[config.mk]
export PLATFORM = ihp-sg13g2
export DESIGN_NAME = regfile_dumper
export DESIGN_NICKNAME = d
export VERILOG_FILES = /design/src/rtl/regfile_dumper.sv
export SDC_FILE = /design/constraint.sdc
export NUM_CORES = 1
export LEC_CHECK = 0
export BUFFER_PORTS_ARGS = -buffer_cell sg13g2_buf_1
export CAP_MARGIN = 20
export CORE_ASPECT_RATIO = 0.9
export CORE_MARGIN = 22
export CORE_UTILIZATION = 50
export DETAILED_ROUTE_END_ITERATION = 7
export PLACE_DENSITY = 0.81
export SLEW_MARGIN = 20
export SYNTH_ARGS = -nofsm -noshare
export SYNTH_HDL_FRONTEND = slang
export SYNTH_SLANG_ARGS = --single-unit
[constraint.sdc]
create_clock -name clk -period 1.1 [get_ports clk]
set_input_delay 0.055 -clock clk [delete_from_list [all_inputs] [get_ports clk]]
set_output_delay 0.055 -clock clk [all_outputs]
set_load 0.1 [all_outputs]
[src/rtl/regfile_dumper.sv]
// regfile_dumper: streams all 2**ADDR_W registers out over a valid/ready port.
// Define REGDUMP_CHECKSUM_EN to append an XOR checksum word after the last register.
module regfile_dumper #(
  parameter int WIDTH  = 32,
  parameter int ADDR_W = 5
) (
  input  logic              clk,
  input  logic              rst_n,
  input  logic              start_i,
  output logic [ADDR_W-1:0] Read_Register_o,
  input  logic [WIDTH-1:0]  Read_Data_i,
  output logic [WIDTH-1:0]  dump_data_o,
  output logic [ADDR_W-1:0] dump_addr_o,
  output logic              dump_valid_o,
  input  logic              dump_ready_i,
  output logic              dump_last_o,
  output logic              busy_o,
  output logic              done_o
);

  localparam logic [ADDR_W-1:0] LAST_IDX = '1;

  typedef enum logic [2:0] {
    S_IDLE,
    S_READ,
    S_SEND,
`ifdef REGDUMP_CHECKSUM_EN
    S_CSUM,
`endif
    S_DONE
  } state_t;

  state_t            state;
  logic [ADDR_W-1:0] idx;
  logic [ADDR_W-1:0] rd_reg;
`ifdef REGDUMP_CHECKSUM_EN
  logic [WIDTH-1:0]  csum;
`endif

  assign Read_Register_o = rd_reg;

  always_ff @(posedge clk or negedge rst_n) begin
    if (!rst_n) begin
      state        <= S_IDLE;
      idx          <= '0;
      rd_reg       <= '0;
      dump_data_o  <= '0;
      dump_addr_o  <= '0;
      dump_valid_o <= 1'b0;
      dump_last_o  <= 1'b0;
      busy_o       <= 1'b0;
      done_o       <= 1'b0;
`ifdef REGDUMP_CHECKSUM_EN
      csum         <= '0;
`endif
    end else begin
      done_o <= 1'b0;
      unique case (state)
        S_IDLE: begin
          if (start_i) begin
            idx    <= '0;
            rd_reg <= '0;
            busy_o <= 1'b1;
            state  <= S_READ;
`ifdef REGDUMP_CHECKSUM_EN
            csum   <= '0;
`endif
          end
        end
        S_READ: begin
          dump_data_o  <= Read_Data_i;
          dump_addr_o  <= idx;
          dump_valid_o <= 1'b1;
`ifdef REGDUMP_CHECKSUM_EN
          dump_last_o  <= 1'b0;
`else
          dump_last_o  <= (idx == LAST_IDX);
`endif
          rd_reg       <= '0;
          state        <= S_SEND;
        end
        S_SEND: begin
          if (dump_ready_i) begin
            dump_valid_o <= 1'b0;
            dump_last_o  <= 1'b0;
`ifdef REGDUMP_CHECKSUM_EN
            csum         <= csum ^ dump_data_o;
`endif
            if (idx == LAST_IDX) begin
`ifdef REGDUMP_CHECKSUM_EN
              // checksum word goes straight out, no extra read cycle
              dump_data_o  <= csum ^ dump_data_o;
              dump_addr_o  <= '0;
              dump_last_o  <= 1'b1;
              dump_valid_o <= 1'b1;
              state        <= S_CSUM;
`else
              done_o       <= 1'b1;
              state        <= S_DONE;
`endif
            end else begin
              idx    <= idx + 1'b1;
              rd_reg <= idx + 1'b1;
              state  <= S_READ;
            end
          end
        end
`ifdef REGDUMP_CHECKSUM_EN
        S_CSUM: begin
          if (dump_ready_i) begin
            dump_valid_o <= 1'b0;
            dump_last_o  <= 1'b0;
            done_o       <= 1'b1;
            state        <= S_DONE;
          end
        end
`endif
        S_DONE: begin
          busy_o <= 1'b0;
          state  <= S_IDLE;
        end
        default: state <= S_IDLE;
      endcase
    end
  end

  assert property (@(posedge clk) disable iff (!rst_n)
    dump_valid_o && !dump_ready_i |=> dump_valid_o
      && $stable(dump_data_o) && $stable(dump_addr_o)
      && $stable(dump_last_o));

  assert property (@(posedge clk) disable iff (!rst_n)
    done_o |=> !done_o);

endmodule

[ihp-sg13g2_excerpts/config.mk]
# From ihp-sg13g2/config.mk (excerpt)
# The design's config.mk overrides what is set with ?=.
export DONT_USE_CELLS += \
sg13g2_lgcp_1 \
sg13g2_sighold \
sg13g2_slgcp_1 \
sg13g2_dfrbp_2
export MIN_ROUTING_LAYER    ?= Metal2
export MAX_ROUTING_LAYER    ?= Metal5
[ihp-sg13g2_excerpts/tech.lef]
# From ihp-sg13g2/lef/sg13g2_tech.lef (excerpt)
LAYER Metal2
  TYPE ROUTING ;
  DIRECTION VERTICAL ;
  PITCH 0.48 ;
  WIDTH 0.20 ;
END Metal2
LAYER Metal3
  TYPE ROUTING ;
  DIRECTION HORIZONTAL ;
  PITCH 0.42 ;
  WIDTH 0.20 ;
END Metal3
LAYER Metal4
  TYPE ROUTING ;
  DIRECTION VERTICAL ;
  PITCH 0.48 ;
  WIDTH 0.20 ;
END Metal4
LAYER Metal5
  TYPE ROUTING ;
  DIRECTION HORIZONTAL ;
  PITCH 0.42 ;
  WIDTH 0.20 ;
END Metal5
# From ihp-sg13g2/lef/sg13g2_stdcell.lef (excerpt)
SITE CoreSite
  CLASS CORE ;
  SIZE 0.48 BY 3.78 ;
END CoreSite
[ihp-sg13g2_excerpts/setRC.tcl]
# From ihp-sg13g2/setRC.tcl (excerpt)
# Resistance in kohm and capacitance in pF, per um of wire. Final timing uses extracted values instead.
set_layer_rc -layer Metal2 -resistance 2.53519E-03 -capacitance 1.69121E-04
set_layer_rc -layer Metal3 -resistance 1.54329E-03 -capacitance 1.82832E-04
set_layer_rc -layer Metal4 -resistance 6.31424E-04 -capacitance 1.66454E-04
set_layer_rc -layer Metal5 -resistance 6.84051E-04 -capacitance 8.57431E-05
set_wire_rc -signal -resistance 2.07259E-03 -capacitance 1.73072E-04
set_wire_rc -clock -resistance 2.48603E-03 -capacitance 1.44812E-04
[ihp-sg13g2_excerpts/cells.lib]
/* An excerpt, not the whole library; the values are those that the flow read. It holds, for a
   selection of cell families, the type with the most instances after synthesis (run 1). Some cells
   of the worst setup path after synthesis (run 1) are included. Delay tables are given for some
   arcs of that path, cut to the rows and columns near its slews and loads. Where several tables fit
   an arc's edges, the slowest sets its delay; tables that set no delay on this path are left out.
   Further tables are examples, with their first few index points only. Everything else is left out.
   */
/* ihp-sg13g2/lib/sg13g2_stdcell_typ_1p20V_25C.lib */
library (sg13g2_stdcell_typ_1p20V_25C) {
  delay_model : table_lookup;
  capacitive_load_unit (1,pf);
  leakage_power_unit : "1pW";
  time_unit : "1ns";
  voltage_unit : "1V";
  nom_temperature : 25;
  nom_voltage : 1.2;
  operating_conditions (sg13g2_stdcell_typ_1p20V_25C) {
    process : 1;
    temperature : 25;
    voltage : 1.2;
  }
  lu_table_template (TIMING_DELAY_7x7ds1) {
    variable_1 : input_net_transition;
    variable_2 : total_output_net_capacitance;
  }
  power_lut_template (passive_POWER_7x1ds1) {
    variable_1 : input_transition_time;
  }
  cell (sg13g2_a21o_1) {
    area : 12.7008;
    pin (X) {
      direction : "output";
      function : "((A1*A2)+B1)";
      max_capacitance : 0.3;
      timing () {
        related_pin : "A2";
        timing_sense : positive_unate;
        timing_type : combinational;
        when : "!B1";
        cell_rise (TIMING_DELAY_7x7ds1) {
          index_1 ("0.0966, 0.174");
          index_2 ("0.001, 0.0234");
          values ( \
            "0.117911, 0.188922", \
            "0.142171, 0.214277" \
          );
        }
      }
    }
    pin (A1) {
      direction : "input";
      capacitance : 0.00271758;
    }
    pin (A2) {
      direction : "input";
      capacitance : 0.00280734;
    }
    pin (B1) {
      direction : "input";
      capacitance : 0.00263163;
    }
  }
  cell (sg13g2_a21oi_1) {
    area : 9.072;
    cell_leakage_power : 114.477;
    pin (Y) {
      direction : "output";
      function : "!((A1*A2)+B1)";
      max_capacitance : 0.3;
    }
    pin (A1) {
      direction : "input";
      capacitance : 0.00301392;
    }
    pin (A2) {
      direction : "input";
      capacitance : 0.00304949;
    }
    pin (B1) {
      direction : "input";
      capacitance : 0.00287829;
    }
  }
  cell (sg13g2_and4_2) {
    area : 16.3296;
    pin (X) {
      direction : "output";
      function : "(A*B*C*D)";
      max_capacitance : 0.6;
      timing () {
        related_pin : "C";
        timing_sense : positive_unate;
        timing_type : combinational;
        cell_rise (TIMING_DELAY_7x7ds1) {
          index_1 ("0.0186, 0.0966, 0.174");
          index_2 ("0.001, 0.0468");
          values ( \
            "0.164102, 0.26281", \
            "0.193103, 0.292539", \
            "0.216531, 0.317117" \
          );
        }
      }
    }
    pin (A) {
      direction : "input";
      capacitance : 0.00237367;
    }
    pin (B) {
      direction : "input";
      capacitance : 0.00249258;
    }
    pin (C) {
      direction : "input";
      capacitance : 0.00249039;
    }
    pin (D) {
      direction : "input";
      capacitance : 0.0024971;
    }
  }
  cell (sg13g2_buf_8) {
    area : 23.5872;
    cell_leakage_power : 692.69;
    pin (X) {
      direction : "output";
      function : "A";
      max_capacitance : 2.4;
    }
    pin (A) {
      direction : "input";
      capacitance : 0.00856578;
    }
  }
  cell (sg13g2_dfrbpq_1) {
    area : 48.9888;
    cell_leakage_power : 510.516;
    pin (Q) {
      direction : "output";
      function : "IQ";
      max_capacitance : 0.3;
      timing () {
        related_pin : "CLK";
        timing_sense : non_unate;
        timing_type : rising_edge;
        cell_rise (TIMING_DELAY_7x7ds1) {
          index_1 ("0.0186, 0.0966");
          index_2 ("0.001, 0.0234, 0.039");
          values ( \
            "0.156312, 0.221556, 0.264872", \
            "0.193883, 0.259702, 0.303134" \
          );
        }
      }
    }
    pin (CLK) {
      direction : "input";
      capacitance : 0.00276968;
      internal_power () {
        rise_power (passive_POWER_7x1ds1) {
          index_1 ("0.0186, 0.0966, 0.174");
          values ( \
            "0.0110468, 0.0106605, 0.0106869" \
          );
        }
      }
    }
    pin (D) {
      direction : "input";
      capacitance : 0.00141962;
    }
    pin (RESET_B) {
      direction : "input";
      capacitance : 0.00508666;
    }
    ff (IQ,IQN) {
      clear : "RESET_B'";
      clocked_on : "CLK";
      next_state : "D";
    }
  }
  cell (sg13g2_mux2_1) {
    area : 18.144;
    cell_leakage_power : 246.339;
    pin (X) {
      direction : "output";
      function : "(!S*A0)+(S*A1)";
      max_capacitance : 0.3;
    }
    pin (A0) {
      direction : "input";
      capacitance : 0.00278055;
    }
    pin (A1) {
      direction : "input";
      capacitance : 0.00288461;
    }
    pin (S) {
      direction : "input";
      capacitance : 0.00505031;
    }
  }
  cell (sg13g2_nand2_1) {
    area : 7.2576;
    cell_leakage_power : 81.2456;
    pin (Y) {
      direction : "output";
      function : "!(A*B)";
      max_capacitance : 0.3;
    }
    pin (A) {
      direction : "input";
      capacitance : 0.00288593;
    }
    pin (B) {
      direction : "input";
      capacitance : 0.00297812;
    }
  }
  cell (sg13g2_nand2_2) {
    area : 10.8864;
    pin (Y) {
      direction : "output";
      function : "!(A*B)";
      max_capacitance : 0.6;
      timing () {
        related_pin : "B";
        timing_sense : negative_unate;
        timing_type : combinational;
        cell_fall (TIMING_DELAY_7x7ds1) {
          index_1 ("0.0186, 0.0966");
          index_2 ("0.001, 0.0468, 0.078");
          values ( \
            "0.0335398, 0.133185, 0.199677", \
            "0.0573555, 0.170153, 0.237361" \
          );
        }
      }
    }
    pin (A) {
      direction : "input";
      capacitance : 0.00559162;
    }
    pin (B) {
      direction : "input";
      capacitance : 0.00571313;
    }
  }
  cell (sg13g2_o21ai_1) {
    area : 9.072;
    pin (Y) {
      direction : "output";
      function : "!((A1+A2)*B1)";
      max_capacitance : 0.3;
      timing () {
        related_pin : "A1";
        timing_sense : negative_unate;
        timing_type : combinational;
        cell_rise (TIMING_DELAY_7x7ds1) {
          index_1 ("0.0186, 0.0966");
          index_2 ("0.001, 0.0234");
          values ( \
            "0.0668415, 0.223627", \
            "0.0953483, 0.256032" \
          );
        }
      }
    }
    pin (A1) {
      direction : "input";
      capacitance : 0.00337155;
    }
    pin (A2) {
      direction : "input";
      capacitance : 0.0033406;
    }
    pin (B1) {
      direction : "input";
      capacitance : 0.00320963;
    }
  }
}
Cells and area after synthesis (run 1), for the excerpt's cell types.
Cells by type: dfrbpq_1 (count 53, total area 2596.4 µm²); mux2_1 (count 37, total area 671.3 µm²); a21oi_1 (count 11, total area 99.8 µm²); nand2_1 (count 7, total area 50.8 µm²); a21o_1 (count 6, total area 76.2 µm²); buf_8 (count 4, total area 94.3 µm²); o21ai_1 (count 4, total area 36.3 µm²); and4_2 (count 1, total area 16.3 µm²); nand2_2 (count 1, total area 10.9 µm²); types not in the excerpt (18) (count 32, total area 324.8 µm²); total (count 156, total area 3977.2 µm²).

Cell delays on the worst setup path before layout (run 1). No wires, ideal clock.

Path kind: register -> register. Launch clock arrival: 0.0000 ns.

Arcs: dfrbpq_1 (arc CLK to Q, edge in and out rise to rise, slew at the input 0.0000 ns, load 0.0218 pF, arc delay 0.2077 ns, output arrival 0.2077 ns); and4_2 (arc C to X, edge in and out rise to rise, slew at the input 0.0968 ns, load 0.0181 pF, arc delay 0.2303 ns, output arrival 0.4380 ns); nand2_2 (arc B to Y, edge in and out rise to fall, slew at the input 0.0718 ns, load 0.0123 pF, arc delay 0.0766 ns, output arrival 0.5146 ns); o21ai_1 (arc A1 to Y, edge in and out fall to rise, slew at the input 0.0635 ns, load 0.0057 pF, arc delay 0.1166 ns, output arrival 0.6312 ns); a21o_1 (arc A2 to X, edge in and out rise to rise, slew at the input 0.0982 ns, load 0.0014 pF, arc delay 0.1197 ns, output arrival 0.7509 ns).

Arrival: 0.7509 ns. Required time: 0.9830 ns. Path slack: 0.2321 ns.

==> key figures, run 1 <==
Pwr
  – Worst vdd ir: 10,000 uV
  – Power Total: 8.80 mW
  – Pwr Density: 1740 nW/um^2
  – Leakage: 201 nW

Hold path
  – Endpoint, Worst Hold: dump_data_o[2]
  – Worst Hold Class: in -> reg
  – Hold path depth: 2
  – Hold Startpoint: Read_Data_i[2]

Routing
  – Wirelength per Cell: 27.1 um
  – Routed Antenna Nets: 0
  – Detailed Routing Iterations Pass 1: 4
  – Drt drc: 0
  – Vias: 1,544
  – WL Metal4: 72 um
  – Vias per Instance: 5.44
  – Wl on Metal2: 3890 um
  – 1st-iter DRT viols: 35
  – Final WL: 7690 um
  – WL Metal3: 3730 um

STA
  – Final Hold Viols: 0
  – Worst clock skew: 5.93 ps
  – RSZ-0062 raised after global routing: no
  – Setup slack after layout: 115 ps
  – Minimum clock period: 985 ps
  – Fmax: 1020 MHz
  – Final setup fails: 0
  – Total negative slack: 0 ps
  – Final worst-path cycle share: 89.5%
  – Max-slew violation count: 0
  – Slew at the pin closest to its max-slew limit: 440 ps
  – Max-fanout violation count: 0
  – Slew HR: 82.4%

GRT
  – Vias in the first global route: 1,674
  – Initial antenna violation count: 0
  – Largest net degree at the start of global routing: 9
  – GRT Total Usage: 6.13%
  – Gr ovfl total: 0
  – First-pass GRT wire length: 11,600 um

Yosys
  – XOR/XNOR Fraction of Synth Area: 1.09%
  – Most frequent cell after synthesis: dfrbpq_1
  – Main combinational cell family by area after synthesis: multiplexers
  – Top cell type's share of synthesized area: 65.3%
  – Synth area leaders: dfrbpq_1, mux2_1, a21oi_1
  – Multiplexer share of the synthesized area: 16.9%
  – Main flop type after synthesis: dfrbpq_1
  – Count of different cell masters after synthesis: 27
  – Yosys top cell by area: dfrbpq_1
  – Yosys reg bits: 53
  – Mapped Area: 3980 um^2
  – Register area share after synthesis: 65.3%
  – Yosys warns: 1
  – Top cells by count, synth: dfrbpq_1, mux2_1, a21oi_1, nand2_1, a21o_1
  – Post-synthesis simple-gate area fraction: 6.57%
  – Syn_area_per_cell: 25.5 um^2
  – Mapped Cells: 156
  – Post-synthesis compound-gate area fraction: 6.43%
  – Syn Nets: 192

Floorplan
  – # IOs: 82
  – Die Wd: 138 um
  – Std-Cell Rows: 22
  – Die H: 129 um
  – N_taps: 0
  – CORE AREA: 7780 um^2
  – Initial core utilization: 51.1%
  – Die Footprint: 17,700 um^2

Finish
  – Final #Nets: 319
  – Share of layout cells above drive strength 1: 8.10%
  – # diodes: 0
  – Area growth syn-to-layout: 27.4%
  – FILL cells: 373
  – Layout Utilization: 65.1%

CTS
  – Post-cts repair resize count: 0
  – TritonCTS clock tree: done
  – Clock tree buffer depth: 2
  – Post-CTS Setup Inserts: 0
  – Clock transition at the registers of the reported paths: 50 ps
  – Worst skew pair latency: 230 ps
  – Clk root buf: buf_4
  – Num CTS Buffers: 9
  – H-tree depth: 3
  – Clock sink count: 53

Worst setup path
  – Crit path DAT: 1110 ps
  – Crit Path Max Fanout: 6
  – Startpoint Class: register
  – Critical path's largest stage delay: 250 ps
  – Critical R2R Capture: idx[0]
  – Delay-heaviest family, CP: simple AND/OR/NAND/NOR gates
  – Endpoint class of the critical path: register
  – Cell Chain, Critical Path: and4_2, nand2_2, o21ai_1, a21o_1
  – R2r setup slk: 120 ps
  – Critical Setup Path Class: reg -> reg
  – Critical path buffers and inverters: 0
  – Worst path slowest cell: dfrbpq_1
  – WP data required: 1220 ps
  – R2R cell count: 4
  – Reg2reg start: idx[1]

Place
  – Hpwl dp: 5980 um
  – Worst slack, placed: 130 ps
  – Final Wtd Congestion: 0.584
  – PortBufs: 81

Outcome
  – Status: complete, no violations

Job
  – Max-Cap Viols: 0
[cells in the final DEF (no fill, tap or decap)]
cell            n
and4_2          1
dlygate4sd3_1  18
nor2b_2         1
nand2_2         1
buf_2           8
a21oi_2         2
nor2b_1         3
nand3b_1        2
nand4_1         1
or2_2           1
o21ai_1         4
xor2_1          1
xnor2_1         2
or2_1           1
a21o_1          6
buf_1          97
a221oi_1        1
mux2_1         37
a21oi_1        11
and2_1          1
nor3_1          1
and3_1          1
nand2_1         7
nor2_1          4
nand2b_1        3
dfrbpq_1       53
inv_1           7
buf_4           9
[worst max-delay path by stage]
stage,start,endpoint,slack [ps],cells past startpoint
global placement,idx[1],idx[0],130,4
CTS,idx[1],idx[0],110,4
floorplan,idx[2],idx[0],230,4
global route,idx[1],Read_Register_o[0],10,4
finish,idx[1],idx[0],120,4
detailed placement,idx[1],idx[0],130,4
[per-layer routing]
metal   up-vias  share of wire, %  global-route usage (%)
Metal1      837                 -                       -
Metal2      695                51                    15.1
Metal3       12                48                    10.1
Metal4        0              0.94                       0
Metal5        -                 0                       0
[cell families after synthesis]
family	count (synthesis)
xor+xnor	3
compound gates	24
flops	53
mux	37
buf+inv	11
simple gates	28
[cell type report]
class                   instances  area, um^2  share of cell area, %
multi-input cells              92        1230                   24.3
flip-flops and latches         53        2600                   51.2
repair buffers                123        1070                   21.1
clock inverters                 3        16.3                  0.322
inverters                       4        21.8                  0.430
clock buffers                   9         131                   2.58
[report_power, final]
part,internal (mW),switching [mW]
Sequential,3.69,0.256
Clock,0.309,0.382
Combinational,1.00,3.16
[flip-flops by register name (all words and copies together), names as in the netlist]
register / flops
Read_Register_o: 5
dump_data_o: 32
state: 2
busy_o: 1
idx: 5
dump_last_o: 1
dump_addr_o: 5
dump_valid_o: 1
done_o: 1
[metrics by stage]
stage	hold slack [ps]	area (um^2)	std cells
2_1_floorplan	152	3980	156
3_3_place_gp	244	4630	254
3_5_place_dp	246	4630	254
4_1_cts	1.27	4860	271
5_1_grt	-4.02	5070	284
6_report	15.9	5070	284
[what timing repair did]
action                                  in CTS  in global routing
hold buffers                                 5                 13
hold endpoints to repair                     5                 13
endpoints found under the setup margin       0                  0
No activity file was read; power rests on OpenSTA's default activity.
==> run 2: changes to the inputs <==
--- a/config.mk
+++ b/config.mk
@@ -7,11 +7,14 @@
 export LEC_CHECK = 0
 export BUFFER_PORTS_ARGS = -buffer_cell sg13g2_buf_1
 export CAP_MARGIN = 20
+export CELL_PAD_IN_SITES_DETAIL_PLACEMENT = 1
+export CELL_PAD_IN_SITES_GLOBAL_PLACEMENT = 1
 export CORE_ASPECT_RATIO = 0.9
 export CORE_MARGIN = 22
-export CORE_UTILIZATION = 50
+export CORE_UTILIZATION = 41
 export DETAILED_ROUTE_END_ITERATION = 7
-export PLACE_DENSITY = 0.81
+export GPL_TIMING_DRIVEN = 0
+export PLACE_DENSITY_LB_ADDON = 0.1
 export SLEW_MARGIN = 20
 export SYNTH_ARGS = -nofsm -noshare
 export SYNTH_HDL_FRONTEND = slang
==> run 2 against run 1 <==
Against the previous run: sequential power hardly changed; largest power group unchanged; total power increased by 4.1%; sequential share of layout area fell by 1.6 points; register-to-register slack lost 80 ps; clock-buffer cell count unchanged; wire length up 10%; core utilization is 9.5 points lower; critical endpoint is now dump_data_o[25]; highest routed layer unchanged; die area up 14%; final cell count stayed put.
==> key figures, run 2 (same netlist as run 1, synthesis figures left out) <==
Finish
  – Reg with most FFs: dump_data_o
  – Commonest non-fill, non-tap cell in the layout: buf_1
  – Area growth syn-to-layout: 31.6%
  – Fin area: 5230 um^2
  – Largest register FFs: 32
  – Most frequent cells in the layout: buf_1, dfrbpq_1, mux2_1, dlygate4sd3_1
  – Final #Nets: 319
  – Share of layout cells above drive strength 1: 10.2%
  – FILL cells: 589
  – # diodes: 0

CTS
  – Num CTS Buffers: 9
  – H-tree depth: 3
  – Clock transition at the registers of the reported paths: 50 ps
  – TritonCTS clock tree: done
  – Clock tree buffer depth: 2
  – Worst skew pair latency: 230 ps
  – Clk root buf: buf_4
  – Clock sink count: 53

Pwr
  – Pwr Density: 1750 nW/um^2
  – Switch share: 42.5%
  – Worst vdd ir: 11,500 uV
  – P_sw: 3.89 mW
  – Sequential power share: 43.0%
  – Power Internal: 5.27 mW
  – Clock Power Share: 8.0%
  – Leakage: 272 nW
  – Comb pwr share: 49.0%

GRT
  – Gr ovfl total: 0
  – GRT Total Usage: 5.53%
  – Initial antenna violation count: 0
  – First-pass GRT wire length: 12,300 um
  – Vias in the first global route: 1,729
  – Largest net degree at the start of global routing: 9

STA
  – Slew HR: 81.9%
  – Minimum clock period: 1060 ps
  – Final setup fails: 0
  – RSZ-0062 raised after global routing: yes
  – Max-slew violation count: 0
  – Slew at the pin closest to its max-slew limit: 453 ps
  – Total negative slack: 0 ps
  – Worst clock skew: 4.34 ps
  – Final worst-path cycle share: 96.5%
  – Final Hold Viols: 0
  – Max-fanout violation count: 0
  – Fmax: 942 MHz

Place
  – Final Wtd Congestion: 0.548
  – Placement Cell Area: 4670 um^2
  – Hpwl dp: 6480 um
  – PortBufs: 81

Routing
  – WL Metal4: 6 um
  – Wl on Metal2: 4740 um
  – Wirelength per Cell: 29.9 um
  – Vias per Instance: 5.47
  – 1st-iter DRT viols: 82
  – Routed Antenna Nets: 0
  – WL Metal3: 3740 um
  – Vias: 1,553
  – Detailed Routing Iterations Pass 1: 4
  – Drt drc: 0
  – Final WL: 8490 um

Floorplan
  – Die H: 137 um
  – Std-Cell Rows: 24
  – Die Wd: 148 um
  – N_taps: 0
  – Die Footprint: 20,300 um^2
  – Initial core utilization: 42.3%
  – # IOs: 82
  – CORE AREA: 9410 um^2

Worst setup path
  – R2R cell count: 8
  – Endpoint class of the critical path: register
  – Crit path DAT: 1170 ps
  – Startpoint Class: register
  – Critical Setup Path Class: reg -> reg
  – Crit Path Max Fanout: 8
  – WP data required: 1210 ps

Hold path
  – Hold path depth: 2
  – Worst Hold Class: in -> reg

Job
  – Max-Cap Viols: 0

Outcome
  – Status: complete, no violations
[run 2: changes by cell type in the layout (fill, tap and decap cells not counted), moves of 2 or more]
| cell | delta |
|---|---|
| buf_1 | -4 |
| buf_2 | -6 |
| buf_4 | +2 |
| buf_8 | +8 |
[run 2: routing by layer]
layer | track usage [%] | share of wire, % | up-vias
Metal5 | 0 | 0 | -
Metal4 | 0 | 0.071 | 0
Metal3 | 8.72 | 44 | 4
Metal2 | 14.0 | 56 | 702
Metal1 | - | - | 847
[run 2: path summary, 6_finish.rpt]
| path | startpoint | to | slack (ps) |
|---|---|---|---|
| worst min register to register | Read_Register_o[1] | Read_Register_o[1] | 300 |
| worst max register to register | state[0] | dump_data_o[25] | 40 |
| min in group asynchronous | rst_n | dump_data_o[14] | 140 |
| worst max-delay path | state[0] | dump_data_o[25] | 40 |
| worst min-delay path | Read_Data_i[20] | dump_data_o[20] | 8 |
| max in group asynchronous | rst_n | dump_data_o[17] | 420 |
[run 2: area by class of cell]
cell class / count / area (um^2) / share of cell area, %
buffer: 7 / 127 / 2.43
clock buffer: 9 / 131 / 2.50
clock inverter: 3 / 16.3 / 0.312
inverter: 4 / 21.8 / 0.416
multi-input combinational: 92 / 1230 / 23.5
sequential: 53 / 2600 / 49.7
timing repair buffer: 116 / 1110 / 21.2
[run 2: what timing repair did]
| item | 4_1_cts | 5_1_grt |
|---|---|---|
| hold endpoints to repair | 5 | 12 |
| resized for setup | 16 | 3 |
| hold buffers | 5 | 12 |
| endpoints found under the setup margin | 36 | 21 |
| setup buffers | 2 | 1 |
[run 2: power by group through the flow]
stage / combinational, mW / sequential, mW / clock [mW]
after CTS: 4.46 / 3.95 / 0.751
after global routing: 4.68 / 4.01 / 0.813
final: 4.49 / 3.94 / 0.732
after detailed placement: 4.28 / 3.98 / 0
after global placement: 4.21 / 3.96 / 0
after floorplan: 1.10 / 6.41 / 0
[run 2: critical path, stage by stage, from the launching register on]
cell and delay [ps]:
dfrbpq_2 200, buf_8 70, buf_8 70, nor2b_2 130
buf_8 100, buf_16 70, buf_8 70, buf_8 80
mux2_1 160
[run 2: through the flow]
stage                     power (mW)  setup WS, ps  hold slack (ps)  std cells  utilization, %
after floorplan                 7.51           232              152        156               -
after global placement          8.18          -520              243        237            48.5
after detailed placement        8.26          -533              246        252            49.7
after CTS                       9.16          9.72            0.958        271            53.2
after global routing            9.50         -17.9            0.278        284            55.6
final                           9.16          39.0             7.99        284            55.6
==> run 3: changes to the inputs <==
--- a/config.mk
+++ b/config.mk
@@ -9,7 +9,6 @@
 export CAP_MARGIN = 20
 export CELL_PAD_IN_SITES_DETAIL_PLACEMENT = 1
 export CELL_PAD_IN_SITES_GLOBAL_PLACEMENT = 1
-export CORE_ASPECT_RATIO = 0.9
 export CORE_MARGIN = 22
 export CORE_UTILIZATION = 41
 export DETAILED_ROUTE_END_ITERATION = 7
==> run 3 against run 2 <==
Against the previous run: sequential power about the same; final cell count unchanged; total power up 0.70%; critical endpoint is now dump_data_o[6]; largest cell class unchanged; highest routed layer unchanged.
==> key figures, run 3 (same netlist as run 1, synthesis figures left out) <==
Finish
  – Reg with most FFs: dump_data_o
  – Largest register FFs: 32
  – Commonest non-fill, non-tap cell in the layout: buf_1
  – Share of layout cells above drive strength 1: 9.86%
  – Area growth syn-to-layout: 31.3%
  – # diodes: 0
  – Final #Nets: 319
  – Most frequent cells in the layout: buf_1, dfrbpq_1, mux2_1, dlygate4sd3_1, a21oi_1

Floorplan
  – Std-Cell Rows: 25
  – Initial core utilization: 42.8%
  – Die H: 142 um
  – N_taps: 0
  – Die Wd: 142 um
  – Die Footprint: 20,300 um^2
  – CORE AREA: 9300 um^2
  – # IOs: 82

Hold path
  – Hold Startpoint: Read_Data_i[18]
  – Hold path depth: 2
  – Worst Hold Class: in -> reg
  – Endpoint, Worst Hold: dump_data_o[18]

GRT
  – Gr ovfl total: 0
  – Initial antenna violation count: 0
  – First-pass GRT wire length: 12,600 um
  – Vias in the first global route: 1,755
  – GRT Total Usage: 5.79%
  – Largest net degree at the start of global routing: 9

Job
  – Max-Cap Viols: 0

STA
  – Worst clock skew: 4.74 ps
  – Total negative slack: 0 ps
  – Fmax: 932 MHz
  – Max-slew violation count: 0
  – RSZ-0062 raised after global routing: yes
  – Fin Hold WS: 12.9 ps
  – Max-fanout violation count: 0
  – Slew at the pin closest to its max-slew limit: 445 ps
  – Final Hold Viols: 0
  – Slew HR: 82.2%
  – Final worst-path cycle share: 97.5%
  – Minimum clock period: 1070 ps
  – Final setup fails: 0

Pwr
  – Switch share: 42.6%
  – Sequential power share: 42.8%
  – Power Internal: 5.30 mW
  – Leakage: 265 nW
  – Comb pwr share: 49.3%
  – Pwr Density: 1770 nW/um^2
  – P_sw: 3.93 mW
  – Clock Power Share: 7.9%
  – Worst vdd ir: 13,600 uV

Worst setup path
  – R2R cell count: 7
  – Crit Path Max Fanout: 8
  – Startpoint Class: register
  – Endpoint class of the critical path: register
  – R2r setup slk: 30 ps
  – WP data required: 1210 ps
  – Crit path DAT: 1190 ps
  – Critical Setup Path Class: reg -> reg
  – Reg2reg start: state[0]
  – Critical R2R Capture: dump_data_o[6]

Routing
  – 1st-iter DRT viols: 49
  – Detailed Routing Iterations Pass 1: 3
  – Final WL: 8670 um
  – Wirelength per Cell: 30.5 um
  – Vias: 1,587
  – Routed Antenna Nets: 0
  – Vias per Instance: 5.59
  – Drt drc: 0

CTS
  – Clock transition at the registers of the reported paths: 50 ps
  – Clk root buf: buf_4
  – TritonCTS clock tree: done
  – H-tree depth: 3
  – Clock sink count: 53
  – Worst skew pair latency: 240 ps
  – Num CTS Buffers: 9
  – Clock tree buffer depth: 2

Place
  – Final Wtd Congestion: 0.548
  – Hpwl dp: 6740 um
  – PortBufs: 81

Outcome
  – Status: complete, no violations
## run 3: worst max-delay path by stage
stage                        start         endpoint  slack [ps]  cells after the start
after floorplan             idx[2]           idx[0]         230                      4
after global placement       rst_n  dump_data_o[23]        -510                      1
after detailed placement  state[0]  dump_data_o[24]        -550                      8
after CTS                 state[0]  dump_data_o[27]           8                      8
after global routing      state[0]   dump_data_o[6]         -20                      7
final                     state[0]   dump_data_o[6]          30                      7
## run 3: timing repair
item / 4_1_cts / 5_1_grt
pin swaps: 0 / 1
cloned: 0 / 0
endpoints found under the hold margin: 5 / 9
setup buffers: 2 / 4
resized for setup: 16 / 2
hold buffers: 5 / 9
endpoints found under the setup margin: 37 / 18
## run 3: critical path: stages, from the launching register on
cell and delay, ps:
dfrbpq_1 200, buf_8 80, buf_8 70, nor2b_2 120, buf_1 100, buf_2 110, buf_8 100, mux2_1 170
## run 3: power groups by stage
stage                     Sequential, mW  Combinational (mW)  Clock, mW
after floorplan                     6.41                1.10          0
after global placement              3.96                4.22          0
after CTS                           3.95                4.50      0.741
after global routing                4.01                4.75      0.801
after detailed placement            3.99                4.31          0
final                               3.95                4.55      0.725
## run 3: final cells by class
type                    count  area (um^2)
fillers                   587         4080
flip-flops and latches     53         2600
multi-input cells          92         1230
repair buffers            116         1100
clock buffers               9          131
plain buffers               7          127
inverters                   4         21.8
clock inverters             3         16.3
## run 3: metal layers
metal | part of all wire, % | routed length, um | up-vias | track usage (%)
Metal3 | 46 | 3960 | 2 | 9.27
Metal4 | 0.21 | 18 | 0 | 0
Metal5 | 0 | 0 | - | 0
Metal1 | - | - | 842 | -
Metal2 | 54 | 4690 | 743 | 14.6
## run 3: through the flow
stage,std cells,power (mW),util [%],cell area (um^2),setup WS (ps)
2_1_floorplan,156,7.51,-,3980,232
3_3_place_gp,237,8.18,49.1,4570,-515
3_5_place_dp,252,8.29,50.3,4670,-547
4_1_cts,271,9.19,53.8,5000,7.71
5_1_grt,284,9.55,56.1,5220,-16.6
6_report,284,9.23,56.1,5220,27.4
